[src/rtl/priority_arbiter.sv]
// Fixed-priority arbiter: bit 0 of r wins. Grant is presented combinationally
// (one-hot, binary index, any, remaining requests) and as a registered copy.
module priority_arbiter #(
    parameter int unsigned n  = 8,
    parameter int unsigned IW = $clog2(n)
) (
    input  logic          clk,
    input  logic          reset,
    input  logic [n-1:0]  r,
    output logic [n-1:0]  g,
    output logic [IW-1:0] g_idx,
    output logic          any,
    output logic [n-1:0]  rem,
    output logic [n-1:0]  g_q,
    output logic [IW-1:0] g_idx_q,
    output logic          any_q
);

    logic found;

    // Scan upward and stop at the first set bit, so bits above the winner
    // (even unknown ones) never reach g or g_idx.
    always_comb begin
        g     = '0;
        g_idx = '0;
        found = 1'b0;
        for (int unsigned i = 0; i < n; i++) begin
            if (!found && r[i]) begin
                g[i]  = 1'b1;
                g_idx = IW'(i);
                found = 1'b1;
            end
        end
    end

    assign any = |r;
    assign rem = r & ~g;

    // Registered copy; reset clears only these registers.
    always_ff @(posedge clk or posedge reset) begin
        if (reset) begin
            g_q     <= '0;
            g_idx_q <= '0;
            any_q   <= 1'b0;
        end else begin
            g_q     <= g;
            g_idx_q <= g_idx;
            any_q   <= any;
        end
    end

endmodule

[config.mk]
export PLATFORM = asap7
export DESIGN_NAME = priority_arbiter
export DESIGN_NICKNAME = d
export VERILOG_FILES = /design/src/rtl/priority_arbiter.sv
export SDC_FILE = /design/constraint.sdc
export NUM_CORES = 1
export LEC_CHECK = 0
export ABC_AREA = 1
export BUFFER_PORTS_ARGS = -buffer_cell BUFx2_ASAP7_75t_R
export CAP_MARGIN = 20
export CORE_UTILIZATION = 47
export CORNER = TC
export DETAILED_ROUTE_END_ITERATION = 8
export PLACE_DENSITY = 0.85
export SLEW_MARGIN = 15
export SYNTH_ARGS = -nofsm -noshare
export SYNTH_HDL_FRONTEND = slang
export SYNTH_SLANG_ARGS = --single-unit
[constraint.sdc]
# times in ps, capacitances in fF
create_clock -name clk -period 175 [get_ports clk]
set_input_delay 17.5 -clock clk [delete_from_list [all_inputs] [get_ports clk]]
set_output_delay 17.5 -clock clk [all_outputs]
set_load 0.5 [all_outputs]
Word-level counts from Yosys, hierarchy flattened
Cells that the tools add are included.

Muxes and demuxes: 21. Reductions and logical operators: 15. Bitwise logic cells: 2.

Operators with widths (count): $mux 3 (6); $mux 1 (15); $and 8x8->8 (1); $not 8->8 (1); $reduce_or 8->1 (1); $logic_and 1x1->1 (7); $logic_not 1->1 (7).

Flip-flop bits (word level): 12. Input bits: 10.

Depth between registers and ports, before layout
Gate-level depths: netlist of run 1.

Depth in word-level cells: 24. Mapped depth: 5.

Worst setup path after synthesis of run 1
Ideal clock, no wire load.

Path type: input to register. From: input r[1]. To: register g_idx_q[2]. Slack: 41.6 ps. Cell stages on the path: 5. Library setup time: 27.4 ps. Arrival: 105.9 ps. Buffers on the path: 0. Path through: NOR2x2 -> NAND2x2 -> NOR2x2 -> OAI21x1 -> NAND2x1.

Cells in the longest elaborated chain, start to end: 20. Elaborated cells on any way between the ends: 24. Classes of those cells: mux: 11; reduce/logical: 13.

RTL lines: start: declaration (RTL line 9) `input logic [n-1:0] r,`; $logic_and 1x1->1 * (RTL line 28) `if (!found && r[i]) begin`; $mux 1 * (RTL line 28); $logic_not 1->1 (RTL line 28); $logic_and 1x1->1 (RTL line 28); $mux 1 * (RTL line 28); $logic_not 1->1 (RTL line 28); $logic_and 1x1->1 (RTL line 28); $mux 1 (RTL line 28); (+5 left out); $mux 1 (RTL line 28); $logic_not 1->1 (RTL line 28); $logic_and 1x1->1 (RTL line 28); $mux 1 (RTL line 28); $logic_not 1->1 (RTL line 28); $logic_and 1x1->1 (RTL line 28); $mux 3 * (RTL line 28); via g_idx[2] (RTL line 11) `output logic [IW-1:0] g_idx,`; end signal: assignment (RTL line 47) `g_idx_q <= g_idx;`; end: declaration (RTL line 15) `output logic [IW-1:0] g_idx_q,`.

Mark *: on every way through the listed nets, which the timed path passes. The rest lies on a longest branch.

Final worst setup path of run 1
From: input r[5]. To: output g_idx[0].

Cells in the longest elaborated chain, start to end: 8. Elaborated cells on any way between the ends: 10. Classes of those cells: mux: 5; reduce/logical: 5.

RTL lines (RTL line): $logic_and 1x1->1 * (28); $mux 1 (28); $logic_not 1->1 (28); $logic_and 1x1->1 (28); $mux 1 (28); $logic_not 1->1 (28); $logic_and 1x1->1 (28); $mux 3 * (28); end: declaration (11).

Every way passes the cells marked *; elsewhere a longest branch is shown, timed or not.

==> impl_metrics.toml, run 1 <==
[status]
outcome = "finished with violations"
violations = "negative hold slack"

[placed_design]
hpwl_um = 168
gp_congestion = 0.493
portBuffers = 40
dp.cells = 151
dp_slack_ps = -1.65

[critical_path]
critPathKind = "input port to output pin"
path_cells = "BUFx2 > NOR2x1 > AND2x2 > OAI21x1 > NAND2x1 > BUFx2"
critPathRequiredTime_ps = 158
critPathArrivalTime_ps = 151
critical-path-slowest-cell = "AND2x2"
max_stage_delay_ps = 29
crit_path_start = "r[5]"
cp-end-kind = "output pin"
cp_max_fo = 5
cp_common_cell = "BUFx2"
start_kind = "input port"

[logic_synthesis]
synthXorXnorAreaFrac_pct = 0
yosys.area.top_type = "DFFASRHQNx1"
yosys-top-cells-count = "INVx1, DFFASRHQNx1, NOR2x1"
synth_fa_ha_area_share_pct = 0
ys_types = 18
synth_top_area_share_pct = 50.5
synth_comb_area_leader = "simple AND/OR/NAND/NOR gates"
synthMostInstantiatedCell = "INVx1"
mappedNetlistArea_um2 = 9.01
ys.flop_type = "DFFASRHQNx1"
async_reset_ff_share_pct = 100
ys_seq_area_share_pct = 50.5
synth_area_leaders = "DFFASRHQNx1, INVx1, NOR2x2, NOR2x1, AND2x2"
yosysWarningCount = 1
ys_ff_latch = 12
yosys.area_share.simple_pct = 31.4
syn_area_per_cell_um2 = 0.139
syn_inst = 65
synth_compound_area_share_pct = 6.15

[timing]
relSlewSlack_pct = 71.2
fin_crit_sh_pct = 96.1
setup_ws_ps = 6.91
finalWorstPathRequiredPeriod_ps = 168
fmax_ghz = 5.95
final_max_slew_viol_count = 0
rsz0062_at_grt = "false"
finalHoldWorstSlack_ps = -0.216
fin_tns_setup_ps = 0
final-hold-violation-count = 1
setup_viol = 0
worstMarginPinSlew_ps = 92.3

[floorplanning]
chipHeight_um = 6.38
ios = 42
core_um2 = 17.5
die_w_um = 6.38
start_util_pct = 51.5
dieArea_um2 = 40.7
rows = 15

[drt]
routed-wl-m3_um = 104
drt_wl_total_um = 192
detail_route.wl_per_cell_um = 1.22
drt-m2-wl_um = 53
vias = 724
first_pass_iters = 1
ant_nets = 0
drtIter0Drc = 0
drc = 0
viasPerCell = 4.61
dr_wl_m4_um = 16

[cts]
cts_root_buffer = "BUFx2"
cts_setup_buffers = 0
htreeDepth = 1
cts_tree = "done"
clk_path_buf_depth = 2
clkSinkCount = 12
clkTransAtPathRegs_ps = 20
cts_buffers = 3

[worst_hold_path]
hold_path_class = "input port to flop"
holdPathEnd = "g_q[1]$_DFF_PP0_"
min-delay-start = "r[1]"
holdPathStages = 3

[final_layout]
nets = 139
final_cells = 157
final_core_util_pct = 83.1
diodes = 0
drive_above_1_share_pct = 56.7
area_delta_synth_final_pct = 61.3

[grt]
first_global_vias = 739
grt_overflow = 0
grt_pass1_wl_um = 304
grt_max_degree = 13
grt.total_usage_pct = 6.00

[pwr]
power_uw = 135
p_leak_nw = 11.3
p_per_area_nw_per_um2 = 9310
max-vdd-ir-drop_mv = 3.36

[run]
maxCapViolCount = 0
[through the flow]
| step | hold slack, ps | area, um^2 |
|---|---|---|
| floorplan | 7.12 | 9.49 |
| global placement | 40.2 | 13.7 |
| detailed placement | 40.9 | 13.7 |
| CTS | 0.246 | 14.2 |
| global route | -0.301 | 14.5 |
| finish | -0.216 | 14.5 |
[how the worst max path moves through the flow]
stage	to	slack [ps]
detailed placement	g_idx[2]	-2
CTS	g_idx[2]	0.8
finish	g_idx[0]	7
floorplan	g_idx_q[2]$_DFF_PP0_	42
global route	g_idx[2]	1
global placement	g_idx[1]	1
[kinds of logic after synthesis]
| logic type | count (synthesis) |
|---|---|
| other | 2 |
| buffers and inverters | 21 |
| AOI/OAI and AO/OA | 5 |
| DFF | 12 |
| and+or+nand+nor | 25 |
[layout make-up]
class / count / area (um^2)
clock buffer: 3 / 0.219
fill: 83 / 2.96
inverter: 19 / 0.846
multi-input combinational: 30 / 3.51
sequential: 12 / 4.55
tap: 30 / 0.875
tie: 13 / 0.569
timing repair buffer: 50 / 3.97
[per-layer routing]
metal / GRT usage (%) / part of all wire (%)
M5: 4.17 / 9.4
M2: 9.03 / 28
M4: 2.14 / 8.3
M6: 0 / 0
M3: 13.9 / 54
M7: 0 / 0
[cells in the final DEF, fill, tap and decap left out]
| master | n |
|---|---|
| OA21x2 | 2 |
| AOI21x1 | 2 |
| AND3x2 | 2 |
| NAND2x2 | 3 |
| TIEHIx1 | 12 |
| NAND3x1 | 1 |
| BUFx6f | 1 |
| DFFASRHQNx1 | 12 |
| INVx1 | 18 |
| NOR2x1 | 6 |
| TIELOx1 | 1 |
| INVx2 | 1 |
| NAND2x1 | 2 |
| BUFx4f | 3 |
| BUFx3 | 8 |
| OAI21x1 | 1 |
| AND2x2 | 5 |
| BUFx2 | 41 |
| AND2x4 | 1 |
| NOR2x2 | 4 |
| NOR3x2 | 1 |
[critical path, delay by kind of cell]
family	cells	cell delay (ps)
buffers and inverters	2	47
and+or+nand+nor	3	65
AOI/OAI and AO/OA	1	20
[power breakdown]
group	leakage [nW]	internal [mW]	switching, mW
combinational	9.18	0.0191	0.0194
clock	0.205	0.0177	0.0235
sequential	1.88	0.0550	0.000695
total	11.3	0.0917	0.0436
[state kept, by name (all words and copies together) (netlist names)]
register	count
g_q	8
g_idx_q	3
any_q	1
[what timing repair did]
action | CTS | global route
resized for setup | 3 | 7
hold buffers | 1 | 2
setup endpoints to repair | 4 | 4
endpoints found under the hold margin | 12 | 2
pin swaps | 2 | 4
Note: power is estimated with default switching activity, not from simulation.
==> inputs of run 2 (changes only) <==
CORE_UTILIZATION = 40   (was 47)
PLACE_DENSITY = 0.75   (was 0.85)
==> impl_metrics.toml, run 2 (same netlist as run 1, synthesis figures left out) <==
[critical_path]
crit_path_start = "r[2]"
cp-end-kind = "output pin"
critPathKind = "input port to output pin"
critPathArrivalTime_ps = 152
cp_max_fo = 5
critPathRequiredTime_ps = 158
start_kind = "input port"

[final_layout]
drive_above_1_share_pct = 58.3
area_delta_synth_final_pct = 67.5
final_common_cell = "BUFx2"
nets = 143
diodes = 0
final_cell_mix = "BUFx2, INVx1, DFFASRHQNx1, TIEHIx1, BUFx3"
regMostFlops = "g_q"
reg_top3 = "g_q (8), g_idx_q (3), any_q (1)"
largest_reg_flops = 8

[cts]
clkSinkCount = 12
htreeDepth = 1
cts_root_buffer = "BUFx2"
cts_buffers = 3
clkTransAtPathRegs_ps = 20
cts_tree = "done"
clk_path_buf_depth = 2

[placed_design]
portBuffers = 40
dp_slack_ps = -3.04
hpwl_um = 157
gp_congestion = 0.486

[drt]
ant_nets = 0
detail_route.wl_per_cell_um = 1.07
drtIter0Drc = 12
first_pass_iters = 2
drt_wl_total_um = 177
vias = 740
viasPerCell = 4.46
drc = 0

[timing]
setup_ws_ps = 5.91
fin_tns_setup_ps = 0
finalHoldWorstSlack_ps = 3.82
fmax_ghz = 5.91
worstMarginPinSlew_ps = 89.8
rsz0062_at_grt = "false"
finalWorstPathRequiredPeriod_ps = 169
final-hold-violation-count = 0
final_max_slew_viol_count = 0
fin_crit_sh_pct = 96.6
setup_viol = 0
relSlewSlack_pct = 71.9

[pwr]
power_uw = 156
p_per_area_nw_per_um2 = 10300
max-vdd-ir-drop_mv = 4.59
p_leak_nw = 11.8

[grt]
first_global_vias = 727
grt.total_usage_pct = 5.08
grt_pass1_wl_um = 294
grt_max_degree = 13
grt_overflow = 0

[worst_hold_path]
holdPathEnd = "any_q$_DFF_PP0_"
hold_path_class = "input port to flop"
holdPathStages = 3
min-delay-start = "r[6]"

[floorplanning]
dieArea_um2 = 45.5
rows = 17
chipHeight_um = 6.75
ios = 42
core_um2 = 21.6
start_util_pct = 41.8
die_w_um = 6.75

[run]
maxCapViolCount = 0

[status]
outcome = "finished, final reports clean"
-- run 2: changes by cell type in the layout (fill, tap and decap cells not counted) --
cell,before,now
BUFx3,8,12
BUFx2,41,43
BUFx4f,3,1
BUFx8,0,1
-- run 2: area by class of cell --
| class | count | area [um^2] |
|---|---|---|
| multi-input combinational | 30 | 3.51 |
| sequential | 12 | 4.55 |
| tap | 34 | 0.991 |
| inverter | 19 | 0.846 |
| tie | 13 | 0.569 |
| timing repair buffer | 54 | 4.23 |
| fill | 111 | 6.47 |
| clock buffer | 4 | 0.394 |
-- run 2: repair_timing --
item,in CTS,in global routing
setup buffers,1,0
hold buffers,1,4
endpoints found under the setup margin,4,4
resized for setup,1,8
hold endpoints to repair,12,4
pin swaps,3,6
-- run 2: worst max path at each step --
stage,to,slack (ps),cells after the start
floorplan,g_idx_q[2]$_DFF_PP0_,42,5
global placement,g_idx[2],-1,7
detailed placement,g_idx[1],-3,7
CTS,g_idx[2],0.7,7
global route,g_idx[2],0.3,7
finish,g_idx[2],6,7
-- run 2: where the power goes --
part / leakage, nW / total, mW / switching [mW] / internal (mW)
clock network: 0.443 / 0.0611 / 0.0245 / 0.0365
registers: 1.88 / 0.0556 / 0.000661 / 0.0549
logic: 9.47 / 0.0395 / 0.0194 / 0.0201
-- run 2: stage by stage --
stage | instances | instance area [um^2] | util (%)
after detailed placement | 156 | 14.0 | 64.7
after global placement | 156 | 14.0 | 64.7
after CTS | 162 | 14.6 | 67.9
final | 166 | 15.1 | 70.0
after global routing | 166 | 15.1 | 70.0
after floorplan | 76 | 9.49 | -
-- run 2: critical path: stages --
cell	delay [ps]
BUFx3	19
NOR2x2	14
NAND2x2	17
NOR2x2	22
OAI21x1	21
NAND2x1	20
BUFx3	20
-- run 2: routing by layer --
layer | vias to the layer above | GRT usage (%) | part of all wire [%] | wire length (um)
M2 | 354 | 8.35 | 24 | 42
M4 | 29 | 2.02 | 11 | 19
M6 | 0 | 0 | 0 | 0
M5 | 0 | 4.33 | 14 | 24
M7 | - | 0 | 0 | 0
M1 | 300 | - | - | -
M3 | 57 | 10.4 | 51 | 91
